**src/rtl/cg_rvarch_pkg.sv**
```systemverilog
// Shared rvarch register-file types and defaults.
package cg_rvarch_pkg;

  localparam int unsigned RV_DATA_WIDTH = 32;
  localparam int unsigned RV_DATA_NUM   = 32;

  typedef enum logic {
    CLEAR = 1'b0,
    READY = 1'b1
  } regfile_state_e;

  // Address width for n entries; at least one bit.
  function automatic int unsigned calc_aw(int unsigned n);
    int unsigned w;
    w = 1;
    for (int unsigned i = 1; i < 32; i++) begin
      if ((32'd1 << i) < n) w = i + 1;
    end
    return w;
  endfunction

endpackage

```
**src/rtl/cg_rvarch_regfile_mp_if.sv**
```systemverilog
// Decode/issue and writeback bus of the multi-ported register file.
interface cg_rvarch_regfile_mp_if
  import cg_rvarch_pkg::*;
#(
  parameter int unsigned DATA_WIDTH = RV_DATA_WIDTH,
  parameter int unsigned DATA_NUM   = RV_DATA_NUM,
  parameter int unsigned NUM_RD     = 2,
  parameter int unsigned NUM_WR     = 1
);
  localparam int unsigned AW = calc_aw(DATA_NUM);

  logic [NUM_RD*AW-1:0]         i_rs_addr;
  logic [NUM_RD*DATA_WIDTH-1:0] o_rs_data;
  logic [NUM_RD-1:0]            o_rs_busy;
  logic [NUM_WR-1:0]            i_rd_we;
  logic [NUM_WR*AW-1:0]         i_rd_addr;
  logic [NUM_WR*DATA_WIDTH-1:0] i_rd_data;
  logic                         i_alloc_vld;
  logic [AW-1:0]                i_alloc_addr;
  logic                         o_ready;

  modport slave (
    input  i_rs_addr, i_rd_we, i_rd_addr, i_rd_data, i_alloc_vld, i_alloc_addr,
    output o_rs_data, o_rs_busy, o_ready
  );

  modport master (
    output i_rs_addr, i_rd_we, i_rd_addr, i_rd_data, i_alloc_vld, i_alloc_addr,
    input  o_rs_data, o_rs_busy, o_ready
  );

endinterface

```
**src/rtl/cg_rvarch_scoreboard.sv**
```systemverilog
// Busy-bit scoreboard: writes clear, allocations set; allocation wins on conflict.
module cg_rvarch_scoreboard
  import cg_rvarch_pkg::*;
#(
  parameter int unsigned DATA_NUM = RV_DATA_NUM,
  parameter int unsigned NUM_WR   = 1,
  parameter int unsigned AW       = calc_aw(DATA_NUM)
) (
  input  logic                 clk_i,
  input  logic                 rst_ni,
  input  logic                 alloc_vld_i,
  input  logic [AW-1:0]        alloc_addr_i,
  input  logic [NUM_WR-1:0]    clr_vld_i,
  input  logic [NUM_WR*AW-1:0] clr_addr_i,
  output logic [DATA_NUM-1:0]  busy_o
);

  logic [DATA_NUM-1:0] busy_q, busy_d;

  always_comb begin
    busy_d = busy_q;
    for (int unsigned j = 0; j < NUM_WR; j++) begin
      if (clr_vld_i[j]) busy_d[clr_addr_i[j*AW +: AW]] = 1'b0;
    end
    if (alloc_vld_i) busy_d[alloc_addr_i] = 1'b1;
  end

  always_ff @(posedge clk_i or negedge rst_ni) begin
    if (!rst_ni) busy_q <= '0;
    else         busy_q <= busy_d;
  end

  assign busy_o = busy_q;

endmodule

```
**src/rtl/cg_rvarch_regfile_mp.sv**
```systemverilog
// Multi-ported architectural register file with post-reset clear sequencer,
// optional write bypass, optional hardwired zero register and busy scoreboard.
module cg_rvarch_regfile_mp
  import cg_rvarch_pkg::*;
#(
  parameter int unsigned DATA_WIDTH = RV_DATA_WIDTH,
  parameter int unsigned DATA_NUM   = RV_DATA_NUM,
  parameter int unsigned NUM_RD     = 2,
  parameter int unsigned NUM_WR     = 1,
  parameter bit          ZERO_REG   = 1'b1,
  parameter bit          BYPASS     = 1'b1
) (
  input logic                  i_clk,
  input logic                  i_rst_n,
  cg_rvarch_regfile_mp_if.slave bus
);

  localparam int unsigned AW = calc_aw(DATA_NUM);

  regfile_state_e  state_q;
  logic [AW-1:0]   clr_idx_q;
  logic            ready_q;

  logic [DATA_WIDTH-1:0] mem_q [DATA_NUM];

  logic [NUM_WR-1:0]            we_eff;
  logic                         alloc_eff;
  logic [DATA_NUM-1:0]          busy;
  logic [NUM_RD*DATA_WIDTH-1:0] rs_data;
  logic [NUM_RD-1:0]            rs_busy;

  always_ff @(posedge i_clk or negedge i_rst_n) begin
    if (!i_rst_n) begin
      state_q   <= CLEAR;
      clr_idx_q <= '0;
      ready_q   <= 1'b0;
    end else begin
      case (state_q)
        CLEAR: begin
          clr_idx_q <= clr_idx_q + AW'(1);
          if (clr_idx_q == AW'(DATA_NUM - 1)) begin
            state_q <= READY;
            ready_q <= 1'b1;
          end
        end
        READY: ;
      endcase
    end
  end

  // Writes and allocations only count once READY; address 0 is dropped when hardwired.
  always_comb begin
    we_eff = '0;
    for (int unsigned j = 0; j < NUM_WR; j++) begin
      we_eff[j] = ready_q && bus.i_rd_we[j] &&
                  !(ZERO_REG && (bus.i_rd_addr[j*AW +: AW] == '0));
    end
    alloc_eff = ready_q && bus.i_alloc_vld && !(ZERO_REG && (bus.i_alloc_addr == '0));
  end

  // No per-entry reset: storage is zeroed by the clear sequencer instead.
  always_ff @(posedge i_clk) begin
    if (state_q == CLEAR) begin
      mem_q[clr_idx_q] <= '0;
    end else begin
      for (int unsigned j = 0; j < NUM_WR; j++) begin
        if (we_eff[j]) mem_q[bus.i_rd_addr[j*AW +: AW]] <= bus.i_rd_data[j*DATA_WIDTH +: DATA_WIDTH];
      end
    end
  end

  cg_rvarch_scoreboard #(
    .DATA_NUM (DATA_NUM),
    .NUM_WR   (NUM_WR),
    .AW       (AW)
  ) u_scoreboard (
    .clk_i        (i_clk),
    .rst_ni       (i_rst_n),
    .alloc_vld_i  (alloc_eff),
    .alloc_addr_i (bus.i_alloc_addr),
    .clr_vld_i    (we_eff),
    .clr_addr_i   (bus.i_rd_addr),
    .busy_o       (busy)
  );

  always_comb begin
    rs_data = '0;
    rs_busy = '0;
    for (int unsigned k = 0; k < NUM_RD; k++) begin
      logic [AW-1:0]         ra;
      logic [DATA_WIDTH-1:0] d;
      logic                  b;
      ra = bus.i_rs_addr[k*AW +: AW];
      d  = mem_q[ra];
      b  = busy[ra];
      if (BYPASS) begin
        for (int unsigned j = 0; j < NUM_WR; j++) begin
          if (we_eff[j] && (bus.i_rd_addr[j*AW +: AW] == ra)) begin
            d = bus.i_rd_data[j*DATA_WIDTH +: DATA_WIDTH];
            b = 1'b0;
          end
        end
      end
      if (!ready_q || (ZERO_REG && (ra == '0))) begin
        d = '0;
        b = 1'b0;
      end
      rs_data[k*DATA_WIDTH +: DATA_WIDTH] = d;
      rs_busy[k] = b;
    end
  end

  assign bus.o_rs_data = rs_data;
  assign bus.o_rs_busy = rs_busy;
  assign bus.o_ready   = ready_q;

endmodule
```
**src/flat_wrapper.sv**
```systemverilog
// flat-port wrapper written by rule: the top's interface ports become plain ports
module cg_rvarch_regfile_mp_flat import cg_rvarch_pkg::*;
#(
  parameter int unsigned DATA_WIDTH = RV_DATA_WIDTH,
  parameter int unsigned DATA_NUM   = RV_DATA_NUM,
  parameter int unsigned NUM_RD     = 2,
  parameter int unsigned NUM_WR     = 1,
  parameter bit          ZERO_REG   = 1'b1,
  parameter bit          BYPASS     = 1'b1
)
  (i_clk, i_rst_n, bus_i_rs_addr, bus_i_rd_we, bus_i_rd_addr, bus_i_rd_data, bus_i_alloc_vld, bus_i_alloc_addr, bus_o_rs_data, bus_o_rs_busy, bus_o_ready);
  cg_rvarch_regfile_mp_if #(.DATA_WIDTH(DATA_WIDTH), .DATA_NUM(DATA_NUM), .NUM_RD(NUM_RD), .NUM_WR(NUM_WR)) bus_i ();
  input logic i_clk;
  input logic i_rst_n;
  input wire logic [$bits(bus_i.i_rs_addr)-1:0] bus_i_rs_addr;
  input wire logic [$bits(bus_i.i_rd_we)-1:0] bus_i_rd_we;
  input wire logic [$bits(bus_i.i_rd_addr)-1:0] bus_i_rd_addr;
  input wire logic [$bits(bus_i.i_rd_data)-1:0] bus_i_rd_data;
  input wire logic [$bits(bus_i.i_alloc_vld)-1:0] bus_i_alloc_vld;
  input wire logic [$bits(bus_i.i_alloc_addr)-1:0] bus_i_alloc_addr;
  output wire logic [$bits(bus_i.o_rs_data)-1:0] bus_o_rs_data;
  output wire logic [$bits(bus_i.o_rs_busy)-1:0] bus_o_rs_busy;
  output wire logic [$bits(bus_i.o_ready)-1:0] bus_o_ready;
  assign bus_i.i_rs_addr = bus_i_rs_addr;
  assign bus_i.i_rd_we = bus_i_rd_we;
  assign bus_i.i_rd_addr = bus_i_rd_addr;
  assign bus_i.i_rd_data = bus_i_rd_data;
  assign bus_i.i_alloc_vld = bus_i_alloc_vld;
  assign bus_i.i_alloc_addr = bus_i_alloc_addr;
  assign bus_o_rs_data = bus_i.o_rs_data;
  assign bus_o_rs_busy = bus_i.o_rs_busy;
  assign bus_o_ready = bus_i.o_ready;
  cg_rvarch_regfile_mp #(.DATA_WIDTH(DATA_WIDTH), .DATA_NUM(DATA_NUM), .NUM_RD(NUM_RD), .NUM_WR(NUM_WR), .ZERO_REG(ZERO_REG), .BYPASS(BYPASS)) u_core (.i_clk(i_clk), .i_rst_n(i_rst_n), .bus(bus_i));
endmodule
```
**config.mk**
```make
export PLATFORM = ihp-sg13g2
export DESIGN_NAME = cg_rvarch_regfile_mp_flat
export DESIGN_NICKNAME = d
export VERILOG_FILES = /design/src/rtl/cg_rvarch_pkg.sv /design/src/rtl/cg_rvarch_regfile_mp_if.sv /design/src/rtl/cg_rvarch_scoreboard.sv /design/src/rtl/cg_rvarch_regfile_mp.sv /design/src/flat_wrapper.sv
export SDC_FILE = /design/constraint.sdc
export NUM_CORES = 1
export LEC_CHECK = 0
export BUFFER_PORTS_ARGS = -buffer_cell sg13g2_buf_2
export CORE_MARGIN = 20
export CORE_UTILIZATION = 40
export DETAILED_ROUTE_END_ITERATION = 16
export SLEW_MARGIN = 20
export SYNTH_ARGS = -nofsm -noshare
export SYNTH_HDL_FRONTEND = slang
export SYNTH_SLANG_ARGS = --single-unit
```
**constraint.sdc**
```tcl
create_clock -name i_clk -period 2.4 [get_ports i_clk]
set_input_delay 0.6 -clock i_clk [delete_from_list [all_inputs] [get_ports i_clk]]
set_output_delay 0.6 -clock i_clk [all_outputs]
set_load 0.05 [all_outputs]
```
==> results of run 1 <==
[worst max-delay path, delay by kind of cell]
kind / cells / cell delay, ns
buffers and inverters: 8 / 0.80
AOI/OAI and AO/OA: 2 / 0.41
and+or+nand+nor: 4 / 0.35
[synth_stat cells]
cell type	count	share of area (%)
dfrbpq_1	1062	48
mux2_1	959	16
nand2_1	572	3.8
o21ai_1	523	4.3
mux4_1	385	13
buf_2	215	1.8
buf_1	166	1.1
a22oi_1	137	1.4
buf_4	131	1.7
buf_8	111	2.4
nor2b_1	111	0.92
nor2_1	104	0.69
nand3_1	99	0.82
a21oi_1	96	0.80
a221oi_1	65	0.86
and2_1	62	0.52
nand2b_1	39	0.32
nand4_1	29	0.29
nor4_1	17	0.17
or2_1	17	0.14
inv_1	16	0.080
a21o_1	12	0.14
nor3_1	12	0.10
or4_1	10	0.13
and3_1	8	0.093
xor2_1	8	0.11
xnor2_1	6	0.080
nand3b_1	5	0.058
or3_1	5	0.058
nor2b_2	2	0.023
a21oi_2	1	0.013
inv_2	1	0.0066
nand2_2	1	0.010
nor3_2	1	0.015
tiehi	1	0.0066
[stage by stage]
stage	hold WS, ns	power [mW]	utilization, %	area (um2)	instances
floorplan	0.265	28.0	-	117000	6012
global placement	0.276	29.4	46.1	125000	6616
detailed placement	0.279	29.5	46.1	125000	6616
CTS	0.277	46.8	51.1	138000	6898
global route	0.220	47.9	51.5	139000	6911
finish	0.288	47.0	51.5	139000	6911
[layout make-up]
type                            instances  area [um2]
Inverter                               17         105
Clock inverter                          1        7.26
Fill cell                           14200      131000
Multi-Input combinational cell       3286       49800
Tie cell                             1024        7430
Clock buffer                          187        8480
Sequential cell                      1062       52000
Timing Repair Buffer                 1334       21300
[where the power goes]
part	switching (mW)	internal (mW)
sequential	0.362	24.9
clock	5.85	11.3
combinational	2.14	2.44
[routing by layer]
metal | GRT usage (%) | wire length, um | vias to the layer above
Metal3 | 20.2 | 139000 | 1601
Metal2 | 27.6 | 147000 | 22800
Metal1 | - | - | 22300
Metal4 | 0.303 | 12600 | 30
Metal5 | 0 | 180 | -
[sequential cells by signal, indices dropped and copies added, names as in the netlist]
| signal | flops |
|---|---|
| u_core.mem_q | 1024 |
| u_core.bus.o_ready | 1 |
| u_core.u_scoreboard.busy_o | 31 |
| u_core.clr_idx_q | 5 |
| u_core.state_q | 1 |
[cell families (layout without fill, tap and decap cells)]
family          count (synthesis)  in the layout  synth area share, %
compound gates                834            834                 7.52
mux                          1344           1344                 29.4
other cells                     1           1024              0.00665
simple gates                 1094           1094                 8.17
buf+inv                       640           1539                 7.11
flops                        1062           1062                 47.6
xor+xnor                       14             14                0.186
[path summary, 6_finish.rpt]
| path | startpoint | slack [ns] | to | depth (start not counted) |
|---|---|---|---|---|
| max in group asynchronous | i_rst_n | 1.46 | u_core.u_scoreboard.busy_o[7]$_DFF_PN0_ | 3 |
| max | bus_i_rd_addr[4] | -0.38 | bus_o_rs_data[35] | 14 |
| min reg2reg | u_core.mem_q[0][5]$_DFFE_PP_ | 0.29 | u_core.mem_q[0][5]$_DFFE_PP_ | 1 |
| min | u_core.mem_q[0][5]$_DFFE_PP_ | 0.29 | u_core.mem_q[0][5]$_DFFE_PP_ | 1 |
| min in group asynchronous | i_rst_n | 0.39 | u_core.u_scoreboard.busy_o[14]$_DFF_PN0_ | 1 |
| max reg2reg | u_core.bus.o_ready$_DFFE_PN0P_ | 0.46 | u_core.mem_q[13][14]$_DFFE_PP_ | 10 |
[layout by cell type (no fill, tap or decap), types with 6 or more instances in the layout]
master and n:
a21o_1 9, a21oi_1 85, a21oi_2 12, a221oi_1 65, a22oi_1 137, and2_1 56, and2_2 6, and3_1 8
buf_1 401, buf_16 299, buf_2 296, buf_4 192, buf_8 333, dfrbpq_1 1061, inv_1 12, mux2_1 957
mux4_1 385, nand2_1 547, nand2_2 26, nand2b_1 39, nand3_1 99, nand4_1 29, nor2_1 94, nor2_2 10
nor2b_1 106, nor2b_2 7, nor3_1 8, nor4_2 13, o21ai_1 523, or2_1 17, or4_1 10, tiehi 1024
xnor2_1 6, xor2_1 8
[what timing repair did]
item,4_1_cts,5_1_grt
gates cloned,0,0
endpoints found under the setup margin,66,1090
setup buffers,121,23
pin swaps,127,55
gates resized for setup,471,89
hold endpoints to repair,0,0
==> run metrics, run 1 <==
Worst EP arrival around 2.2 ns; VDD IR max 12.7 mV; post-synthesis cell area ~110000 um2; antenna violations before repair 1; n_diodes 0; crit path cell chain buf_16 -> nor3_2 -> and2_1 -> nor4_2 -> buf_2 -> a221oi_1 -> buf_2 -> buf_8 -> buf_8 -> buf_16 -> nand2_2 -> o21ai_1 -> buf_2 -> buf_8; Detailed Route Iter0 Violations slightly below 3000; leakage power total between 9000 and 10000 nW; H-Tree Depth 5; largest net degree at the start of global routing 17; I/O Buffers between 100 and 150; Worst Path Max Fanout 5; CTS tree built; FP Rows approximately 140; total track usage between 10% and 20%; Rel. slew slack between 80 and 90%; final setup violation count 66; GP Congestion around 0.51; Final Hold Vio Count 0; CTS clk-pin slew, worst paths approximately 0.020 ns; Clk Latency, worst-skew pair about 0.44 ns; Final period util 116%; first-pass GRT wire length 419000 um; Wirelength per Cell between 40 and 50 um; Worst Skew around 0.025 ns; failing checks max-fanout violations, negative setup slack; Vias/cell 6.76; pre-CTS setup slack -0.561 ns; # clock sinks between 1000 and 1500; max cap viols 0; final net count roughly 7000; I/O Pins ~120; largest buffer count on any clock path 4; hold buffers post-CTS 0; routed via count about 47000; number of global-route vias before repair between 40000 and 50000; Detail Placement HPWL 229000 um; chip height ~560 um; Starting Density 40.4%; setup TNS -14.60 ns; die width 563 um; max-fanout violation count 1; CTS buffer count approximately 180; flops & latches, synth about 1100; syn avg cell area about 22 um2; Core ar. around 270000 um2; GR Overflow Total 0; Critical Path Source Type input port; max-slew violations 0; power per cell area 338 nW/um2; RSZ-0062 raised after global routing yes; Mapped Cells roughly 5000; DRT antenna net count 0; Area Growth Syn to Fin 27.4%; Netlist cell types 35; min Tclk post-route 2.78 ns; DRT Pass-1 Iters 5; status complete, but fails checks; Synth Warn # 1; drt drc 0; Worst Path Required 1.80 ns; setup ws final -0.377 ns; fmax about 360 MHz; Tapcells 0; CP max stage delay between 0.2 and 0.3 ns; overall routed net length approximately 300000 um; clk root buf buf_16; DIE AREA roughly 320000 um2; slowest CP cell o21ai_1; hold crit path type reg -> reg; fraction of layout cells with a size suffix above 1 between 15 and 20%; Worst Setup End Kind output port; path type of the worst setup path in -> out; post-synthesis sequential area ratio around 48%; worst-margin pin slew between 0.4 and 0.5 ns
Power figures use the tool's default switching activity.
==> run 2: changes to the inputs <==
--- a/config.mk
+++ b/config.mk
@@ -6,7 +6,7 @@
 export NUM_CORES = 1
 export LEC_CHECK = 0
 export BUFFER_PORTS_ARGS = -buffer_cell sg13g2_buf_2
-export CORE_MARGIN = 20
+export CORE_MARGIN = 25
 export CORE_UTILIZATION = 40
 export DETAILED_ROUTE_END_ITERATION = 16
 export SLEW_MARGIN = 20
==> run 2 against run 1 <==
Against the previous run:
- hold slack gained 0.0014 ns
- non-clock buffer count shrank 47
- cell count shrank 0.68%
- via count shrank 0.94%
- global-route usage shrank 0.48 points
- the flow still finishes with violations (max-fanout violations, negative setup slack)
- design area shrank 0.84%
- clock-buffer cell count is the same
- total power shrank 0.22%
- worst setup slack gained 0.097 ns
- first-iteration DRC count grew 4.5%
- register-to-register slack lost 0.08 ns
- maximum frequency grew 3.6%
==> run metrics, run 2 (same netlist as run 1, synthesis figures left out) <==
status complete, but fails checks; failing checks max-fanout violations, negative setup slack; most frequent cells in the layout 1060 x dfrbpq_1, 1024 x tiehi, 959 x mux2_1; RSZ-0062 raised after global routing yes; Reg with most FFs u_core.mem_q; I/O Pins 123 (unchanged); max-slew violations 0 (unchanged); pre-CTS setup slack -0.699 ns (-0.138 ns); Metal2 wire length 143000 um (-2.6%); clk root buf buf_16; GR Util Metal2 26.0% (-1.5 points); GRT Max-Usage Layer Metal2; fmax 373 MHz (+3.6%); first-pass GRT wire length 415000 um (-0.96%); max-fanout violation count 1 (unchanged); DRT antenna net count 0 (unchanged); CP max stage delay 0.16 ns (-0.11 ns); overall routed net length 297000 um (-0.73%); final net count 6916 (-0.67%); Tapcells 0 (unchanged); DIE AREA 328000 um2 (+3.6%); largest delay contributor family on the critical path buffers and inverters; Clk Latency, worst-skew pair 0.45 ns (about the same); Worst Path Max Fanout 5 (unchanged); # clock sinks 1062 (unchanged); CTS tree built; Rel. slew slack 82.4% (-0.25 points); I/O Buffers 122 (unchanged); GRT Metal3 Usage 19.5% (-0.70 points); setup ws final -0.280 ns (+0.0970 ns); Area Growth Syn to Fin 26.4%; routed via count 46300 (-0.94%); antenna violations before repair 1 (unchanged); min Tclk post-route 2.68 ns (-0.0970 ns); chip height 573 um (+1.8%); power per cell area 340 nW/um2 (+0.63%); reg2reg setup slack 0.38 ns (-0.08 ns); Wirelength per Cell 43.3 um (about the same); Starting Density 40.4% (about the same); Detail Placement HPWL 227000 um (-1.0%); FP Rows 137 (unchanged); DRT Pass-1 Iters 5 (unchanged); Final Hold Vio Count 0 (unchanged); worst-margin pin slew 0.442 ns (+0.00633 ns); total track usage 11.4% (-0.48 points); VDD IR max 15.4 mV (+22%); CP bufs+invs 7 (-1); Vias/cell 6.74 (-0.26%); final setup violation count 66 (unchanged); max reg flops 1024 (unchanged); slowest CP cell buf_2; drt drc 0 (unchanged); n_diodes 0 (unchanged); die width 573 um (+1.8%); area post-placement 124000 um2 (-0.54%); GP Congestion 0.504 (-1.9%); Detailed Route Iter0 Violations 3107 (+4.5%); Final period util 112% (-4.0 points); Metal4 WL 14400 um (+14%); Worst EP arrival 2.08 ns (-0.10 ns); Metal4 Track Usage GR 0.571% (+0.27 points); path type of the worst setup path in -> out; Core ar. 270000 um2 (about the same); largest net degree at the start of global routing 17 (unchanged); crit path cell chain buf_16 -> nor3_2 -> and2_1 -> nor4_2 -> a221oi_1 -> buf_2 -> buf_16 -> buf_1 -> buf_16 -> nand3_1 -> o21ai_1 -> buf_2 -> buf_8; Critical Path Source Type input port; Worst Path Required 1.80 ns (about the same); fraction of layout cells with a size suffix above 1 17.1% (-0.45 points); most used cell, CP buf_16; Finished Cell Area 138000 um2 (-0.84%); largest buffer count on any clock path 4 (unchanged); Worst Setup End Kind output port; CTS buffer count 182 (unchanged); max cap viols 0 (unchanged); Worst Skew 0.0207 ns (-0.00383 ns); commonest non-fill, non-tap cell in the layout dfrbpq_1; CTS clk-pin slew, worst paths 0.02 ns (about the same); leakage power total 9430 nW (+0.43%); Metal3 WL 139000 um (-0.28%); H-Tree Depth 5 (unchanged); GR Overflow Total 0 (unchanged); number of global-route vias before repair 46500 (-1.9%); hold crit path type reg -> reg
-- run 2: cell count changes in the layout (fill, tap and decap cells not counted), sizes merged --
cell / previous run / this run
buf: 1521 / 1474
-- run 2: what timing repair did --
action	4_1_cts	5_1_grt
pin swaps	150	61
gates resized for setup	479	59
hold buffers	0	0
endpoints found under the setup margin	66	322
setup buffers	94	32
-- run 2: where the power goes --
group	internal, mW	switching (mW)
registers	24.9	0.363
logic	2.37	2.11
clock network	11.3	5.83
-- run 2: final timing paths --
| path | to | startpoint | cells past startpoint |
|---|---|---|---|
| max | bus_o_rs_data[40] | bus_i_rd_addr[4] | 13 |
| min | u_core.mem_q[0][9]$_DFFE_PP_ | u_core.mem_q[0][9]$_DFFE_PP_ | 1 |
| max reg2reg | u_core.mem_q[29][9]$_DFFE_PP_ | u_core.bus.o_ready$_DFFE_PN0P_ | 9 |
| min reg2reg | u_core.mem_q[0][9]$_DFFE_PP_ | u_core.mem_q[0][9]$_DFFE_PP_ | 1 |
| max in group asynchronous | u_core.clr_idx_q[3]$_DFFE_PN0N_ | i_rst_n | 3 |
| min in group asynchronous | u_core.u_scoreboard.busy_o[9]$_DFF_PN0_ | i_rst_n | 1 |
-- run 2: per-layer routing --
layer | vias to the layer above | part of all wire (%)
Metal1 | 22100 | -
Metal2 | 22500 | 48
Metal3 | 1634 | 47
Metal4 | 42 | 4.8
Metal5 | - | 0.14
-- run 2: cell type report --
type                       count  area, um2
multi-input combinational   3286      49800
clock inverter                 1       7.26
timing repair buffer        1287      20100
tie                         1024       7430
fill                       14200     132000
inverter                      17        112
sequential                  1062      52000
clock buffer                 187       8480
-- run 2: worst reg2reg max path, delay by kind of cell, from the launching register on --
family	cells	stage delay [ns]
compound gates	3	0.61
buf+inv	4	0.57
simple gates	2	0.52
flops	1	0.19
-- run 2: stage by stage --
stage	hold WS (ns)	total power [mW]	setup TNS (ns)	utilization (%)	instances
2_1_floorplan	0.265	28.0	-0.954	-	6012
3_3_place_gp	0.276	29.4	-32.34	45.9	6570
3_5_place_dp	0.278	29.4	-33.50	45.9	6576
4_1_cts	0.266	46.8	-21.53	50.8	6849
5_1_grt	0.269	47.9	-20.57	51.1	6864
6_report	0.290	46.9	-11.42	51.1	6864
